**config.mk**
```make
export PLATFORM = ihp-sg13g2
export DESIGN_NAME = bitbang_host_if
export DESIGN_NICKNAME = d
export VERILOG_FILES = /design/src/rtl/bitbang_host_if.sv
export SDC_FILE = /design/constraint.sdc
export NUM_CORES = 2
export LEC_CHECK = 0
export BUFFER_PORTS_ARGS = -buffer_cell sg13g2_buf_1
export CAP_MARGIN = 10
export CORE_ASPECT_RATIO = 0.9
export CORE_MARGIN = 17
export CORE_UTILIZATION = 55
export DETAILED_ROUTE_END_ITERATION = 10
export MAX_ROUTING_LAYER = Metal4
export PLACE_DENSITY = 0.79
export SLEW_MARGIN = 20
export SYNTH_ARGS = -nofsm -noshare
export SYNTH_HDL_FRONTEND = slang
export SYNTH_SLANG_ARGS = --single-unit
```
**constraint.sdc**
```tcl
create_clock -name clk -period 1.5 [get_ports clk]
set_input_delay 0.3 -clock clk [delete_from_list [all_inputs] [get_ports clk]]
set_output_delay 0.3 -clock clk [all_outputs]
set_load 0.05 [all_outputs]
```
**src/rtl/bitbang_host_if.sv**
```systemverilog
// bitbang_host_if: bit-banged host port, deserialises 64 work bytes and serialises golden nonces
module bitbang_host_if #(
  parameter int SYNC_STAGES = 2
) (
  input  logic         clk,
  input  logic         rst_n,
  input  logic         rx_d,
  input  logic         rx_c,
  input  logic         rx_txr,
  input  logic         tx_c,
  output logic         tx_d,
  output logic [255:0] midstate,
  output logic [255:0] data,
  output logic         new_work,
  input  logic [31:0]  golden_nonce,
  input  logic         golden_nonce_valid,
  output logic         tx_busy,
  output logic         nonce_overflow,
  output logic         rx_frame_err
);
  localparam logic [1:0] IDLE = 2'd0, BITS = 2'd1, FLAG = 2'd2, DONE = 2'd3;
  logic [SYNC_STAGES-1:0] d_sync;
  logic [SYNC_STAGES:0]   c_sync, r_sync, t_sync;
  logic [7:0]   byte_sr, byte_nxt;
  logic [2:0]   bit_cnt, bit_idx;
  logic [6:0]   byte_cnt;
  logic [511:0] frame_sr;
  logic [1:0]   state, byte_idx;
  logic [31:0]  act, pend, a_n;
  logic         act_v, pend_v, a_v, p_v;
  logic         rx_txr_s, rx_rise, commit, tx_rise, good, retire, ld_a, ld_p, drop;
  assign rx_txr_s = r_sync[SYNC_STAGES-1];
  assign rx_rise  = c_sync[SYNC_STAGES-1] & ~c_sync[SYNC_STAGES];
  assign commit   = r_sync[SYNC_STAGES-1] & ~r_sync[SYNC_STAGES];
  assign tx_rise  = t_sync[SYNC_STAGES-1] & ~t_sync[SYNC_STAGES];
  assign byte_nxt = {d_sync[SYNC_STAGES-1], byte_sr[7:1]};
  assign good     = commit && byte_cnt == 7'd64 && bit_cnt == 3'd0;
  assign retire   = tx_rise && state == DONE;
  assign a_v      = retire ? pend_v : act_v;
  assign a_n      = retire ? pend : act;
  assign p_v      = retire ? 1'b0 : pend_v;
  assign ld_a     = golden_nonce_valid & ~a_v;
  assign ld_p     = golden_nonce_valid & a_v & ~p_v;
  assign drop     = golden_nonce_valid & a_v & p_v;
  assign tx_busy  = act_v | pend_v;
  always_ff @(posedge clk or negedge rst_n)
    if (!rst_n) begin
      d_sync <= '0;
      c_sync <= '0;
      r_sync <= '0;
      t_sync <= '0;
    end else begin
      d_sync <= {d_sync[SYNC_STAGES-2:0], rx_d};
      c_sync <= {c_sync[SYNC_STAGES-1:0], rx_c};
      r_sync <= {r_sync[SYNC_STAGES-1:0], rx_txr};
      t_sync <= {t_sync[SYNC_STAGES-1:0], tx_c};
    end
  always_ff @(posedge clk or negedge rst_n)
    if (!rst_n) begin
      byte_sr      <= '0;
      bit_cnt      <= '0;
      byte_cnt     <= '0;
      frame_sr     <= '0;
      midstate     <= '0;
      data         <= '0;
      new_work     <= 1'b0;
      rx_frame_err <= 1'b0;
    end else begin
      new_work <= good;
      if (rx_txr_s) begin
        bit_cnt  <= '0;
        byte_cnt <= '0;
        if (good) begin
          midstate <= frame_sr[511:256];
          data     <= frame_sr[255:0];
        end else if (commit && (byte_cnt != 7'd0 || bit_cnt != 3'd0))
          rx_frame_err <= 1'b1;
      end else if (rx_rise) begin
        byte_sr <= byte_nxt;
        bit_cnt <= bit_cnt + 3'd1;
        if (bit_cnt == 3'd7) begin
          if (byte_cnt == 7'd64)
            rx_frame_err <= 1'b1;
          else begin
            frame_sr <= {frame_sr[503:0], byte_nxt};
            byte_cnt <= byte_cnt + 7'd1;
          end
        end
      end
    end
  always_ff @(posedge clk or negedge rst_n)
    if (!rst_n) begin
      act            <= '0;
      pend           <= '0;
      act_v          <= 1'b0;
      pend_v         <= 1'b0;
      nonce_overflow <= 1'b0;
      state          <= IDLE;
      byte_idx       <= '0;
      bit_idx        <= '0;
      tx_d           <= 1'b0;
    end else begin
      act            <= ld_a ? golden_nonce : a_n;
      act_v          <= a_v | ld_a;
      pend           <= ld_p ? golden_nonce : pend;
      pend_v         <= p_v | ld_p;
      nonce_overflow <= nonce_overflow | drop;
      if (tx_rise)
        case (state)
          IDLE: begin
            tx_d     <= act_v;
            byte_idx <= '0;
            bit_idx  <= '0;
            state    <= act_v ? BITS : IDLE;
          end
          BITS: begin
            tx_d    <= act[{~byte_idx, bit_idx}];
            bit_idx <= bit_idx + 3'd1;
            state   <= bit_idx != 3'd7 ? BITS : byte_idx == 2'd3 ? DONE : FLAG;
          end
          FLAG: begin
            tx_d     <= 1'b1;
            byte_idx <= byte_idx + 2'd1;
            state    <= BITS;
          end
          default: begin
            tx_d  <= 1'b0;
            state <= IDLE;
          end
        endcase
    end
endmodule

```
==> flow_summary.yaml <==
clocking:
  clock_sinks: 1129
  root_buffer: "buf_16"
  cts.path.max_buffers: 4
  htreeDepth: 5
  insertion_delay_ns: 0.41
  cts_tree: "done"
  cts_buffers: 191
  path_clk_slew_ns: 0.02
min_path:
  hold_start: "golden_nonce[25]"
  hold_path.class: "in -> reg"
finish:
  layout.nets: 3673
  final_cells: 3648
  drive_gt1_frac: 0.129
  multi_input_area_um2: 21900
  ff_latch_area_um2: 55300
  num-fill-cells: 5547
  antenna_cells: 0
  fin_util: 0.665
  syn_to_final_growth_pct: 19.0
yosys:
  ys.flop_type: "dfrbpq_1"
  synthCells: 2534
  ys_seq_area_frac: 0.682
  yosys_warnings: 1
  syn_nets: 2573
  ys_types: 29
  synth_area_um2: 81100
  synth.avg_cell_area_um2: 32.0
  synth_seq_cells: 1129
drt:
  postRouteAntennaNets: 0
  wire_per_inst_um: 40.3
  avgViaCountPerCell: 6.67
  drt_iter0_markers: 1219
  wl_um: 147000
  route.detailed.drc: 0
  via_count: 24300
  dr.pass1.iters: 4
placed_design:
  port_buffers: 555
  dp.cells: 3424
  dp_hpwl_um: 110000
  gp_congestion: 0.664
  dp_slack_ns: -0.191
sta:
  max_freq_mhz: 675
  max_slew_margin: 0.881
  timing.final.crit_share: 0.988
  worst_slew_pin_slew_ns: 0.297
  rsz0062_at_grt: "true"
  fin_ws_ns: 0.0177
  finalClockSkew_ns: 0.0133
  drv_slew: 0
  finalHoldViolations: 0
  setup_viol: 0
  fanout_violations: 1
  min_period_ns: 1.48
grt:
  grt_pass1_vias: 27100
  grt_pass1_wl_um: 221000
  antenna_found_initial: 0
  gr-usage-all-layers: 0.147
  gr-total-overflow: 0
  grt_max_degree: 17
critical_path:
  path_buf_inv: 4
  cp.arrival_ns: 1.77
  critPathKind: "reg -> reg"
  path_delay_family: "buffers and inverters"
  cp_common_cell: "buf_8"
  max_stage_delay_ns: 0.19
  critPathMaxFanout: 8
  crit_required_ns: 1.79
  startpoint_type: "register"
  timing.rr.start: "c_sync[1]$_DFF_PN0_"
  cp_slowest_cell: "dfrbpq_2"
  end_kind: "register"
  cp-startpoint: "c_sync[1]$_DFF_PN0_"
  path_cells: "nor2b_2, nand4_1, nor2_2, and2_1, buf_8, buf_8, buf_2, buf_4, mux2_1"
floorplan:
  n_tap_cell: 0
  coreArea_um2: 145000
  io_pins: 556
  die_w_um: 439
  start_util: 0.559
  dieArea_um2: 175000
  die_y_um: 398
  rows: 95
power_and_ir_drop:
  vdd_ir_drop_max_v: 0.0114
  power_leakage_nw: 3980
  cellPowerDensity_nw_per_um2: 767
job:
  cap_viol_max_count: 0
status:
  status: "complete, but fails checks"
  violations: "max-fanout violations"
## kinds of logic (layout without fill, tap and decap cells)
family | after synthesis | in the layout | share of synthesized area
simple gates | 69 | 69 | 0.00812
xor+xnor | 8 | 8 | 0.00143
compound gates | 21 | 21 | 0.00255
mux | 1145 | 1145 | 0.257
buf+inv | 162 | 1276 | 0.0488
flops | 1129 | 1129 | 0.682
## cell usage after synthesis, types with 2 or more instances
cell type / instances / area (um2)
nand3b_1: 4 / 50.8
nor4_2: 2 / 43.5
dfrbpq_1: 1129 / 55300
or3_1: 2 / 25.4
nand4_1: 7 / 76.2
xnor2_1: 3 / 43.5
buf_4: 12 / 174
nor2_2: 2 / 21.8
nor2b_1: 4 / 36.3
buf_8: 80 / 1890
mux2_1: 1140 / 20700
a21oi_1: 6 / 54.4
a22oi_1: 3 / 32.5
buf_1: 12 / 87.1
nand2_1: 7 / 50.8
or2_1: 3 / 27.2
and2_1: 3 / 27.2
nand3_1: 6 / 54.4
nand2b_1: 10 / 90.7
buf_16: 36 / 1630
mux4_1: 5 / 191
nor2_1: 12 / 87.1
xor2_1: 5 / 72.6
o21ai_1: 9 / 81.6
a21o_1: 3 / 38.1
nor3_1: 6 / 54.4
buf_2: 15 / 136
inv_1: 7 / 38.1
## power breakdown
part	internal, W	switching, W
sequential	0.0422	0.000461
clock	0.0200	0.00917
combinational	0.00132	0.000990
## cell type report
class                   count  share of cell area
flip-flops and latches   1129               0.573
repair buffers           1062               0.103
multi-input cells        1243               0.227
clock inverters             1           0.0000564
inverters                   7            0.000395
clock buffers             206              0.0968
## cells in the final DEF, fill, tap and decap left out, drive strengths merged, types with 4 or more instances in the layout
cell	n
mux4	5
nor2	14
dlygate4sd3	9
nand4	7
mux2	1140
buf	1259
nand3b	4
nand2b	10
a21oi	6
xor2	5
nand3	6
nand2	7
nor3	6
o21ai	9
dfrbpq	1129
inv	8
nor2b	5
## repair_timing
item / 4_1_cts / 5_1_grt
endpoints found under the setup margin: 172 / 520
resized for setup: 16 / 53
setup buffers: 2 / 6
hold buffers: 9 / 0
pin swaps: 2 / 5
hold endpoints to repair: 10 / 0
## flip-flops by register name, summed over array words and instances (netlist names)
name and cells:
frame_sr 512, data 256, midstate 256, act 32, pend 32, byte_cnt 7
byte_sr 7, bit_cnt 3, bit_idx 3, c_sync 3, r_sync 3, t_sync 3
byte_idx 2, d_sync 2, state 2, act_v 1, new_work 1, nonce_overflow 1
pend_v 1, rx_frame_err 1, tx_d 1
## path summary, 6_finish.rpt
check                                            end  slack [ns]  cells after the start
max in group asynchronous  frame_sr[341]$_DFFE_PN0P_        0.52                      6
hold reg to reg                  d_sync[1]$_DFF_PN0_        0.19                      0
setup reg to reg           frame_sr[295]$_DFFE_PN0P_        0.02                      9
hold / removal                   act[25]$_DFFE_PN0P_         0.1                      2
setup / recovery           frame_sr[295]$_DFFE_PN0P_        0.02                      9
min in group asynchronous  frame_sr[430]$_DFFE_PN0P_        0.37                      3
## worst register-to-register path: stages, from the launching register on
cell and delay [ns]:
dfrbpq_2 0.19, nor2b_2 0.11, nand4_1 0.14, nor2_2 0.10, and2_1 0.11, buf_8 0.12, buf_8 0.09, buf_2 0.15
buf_4 0.17, mux2_1 0.18
## per-stage QoR
| stage | total power (W) | setup TNS (ns) | cell area [um2] | hold WS (ns) |
|---|---|---|---|---|
| floorplan | 0.0442 | 0 | 81100 | 0.184 |
| global placement | 0.0451 | 0 | 86500 | 0.187 |
| detailed placement | 0.0452 | -11.45 | 86600 | 0.185 |
| CTS | 0.0742 | 0 | 96200 | 0.000543 |
| global route | 0.0755 | -0.958 | 96500 | 0.000691 |
| finish | 0.0741 | 0 | 96500 | 0.0968 |
## per-layer routing
metal | global-route usage | routed length, um | vias up | share of wire
Metal5 | - | 0 | - | 0
Metal4 | 0.00130 | 1990 | 0 | 0.014
Metal3 | 0.168 | 64500 | 286 | 0.44
Metal2 | 0.265 | 80600 | 11800 | 0.55
Metal1 | - | - | 12200 | -
Power figures use the tool's default switching activity.
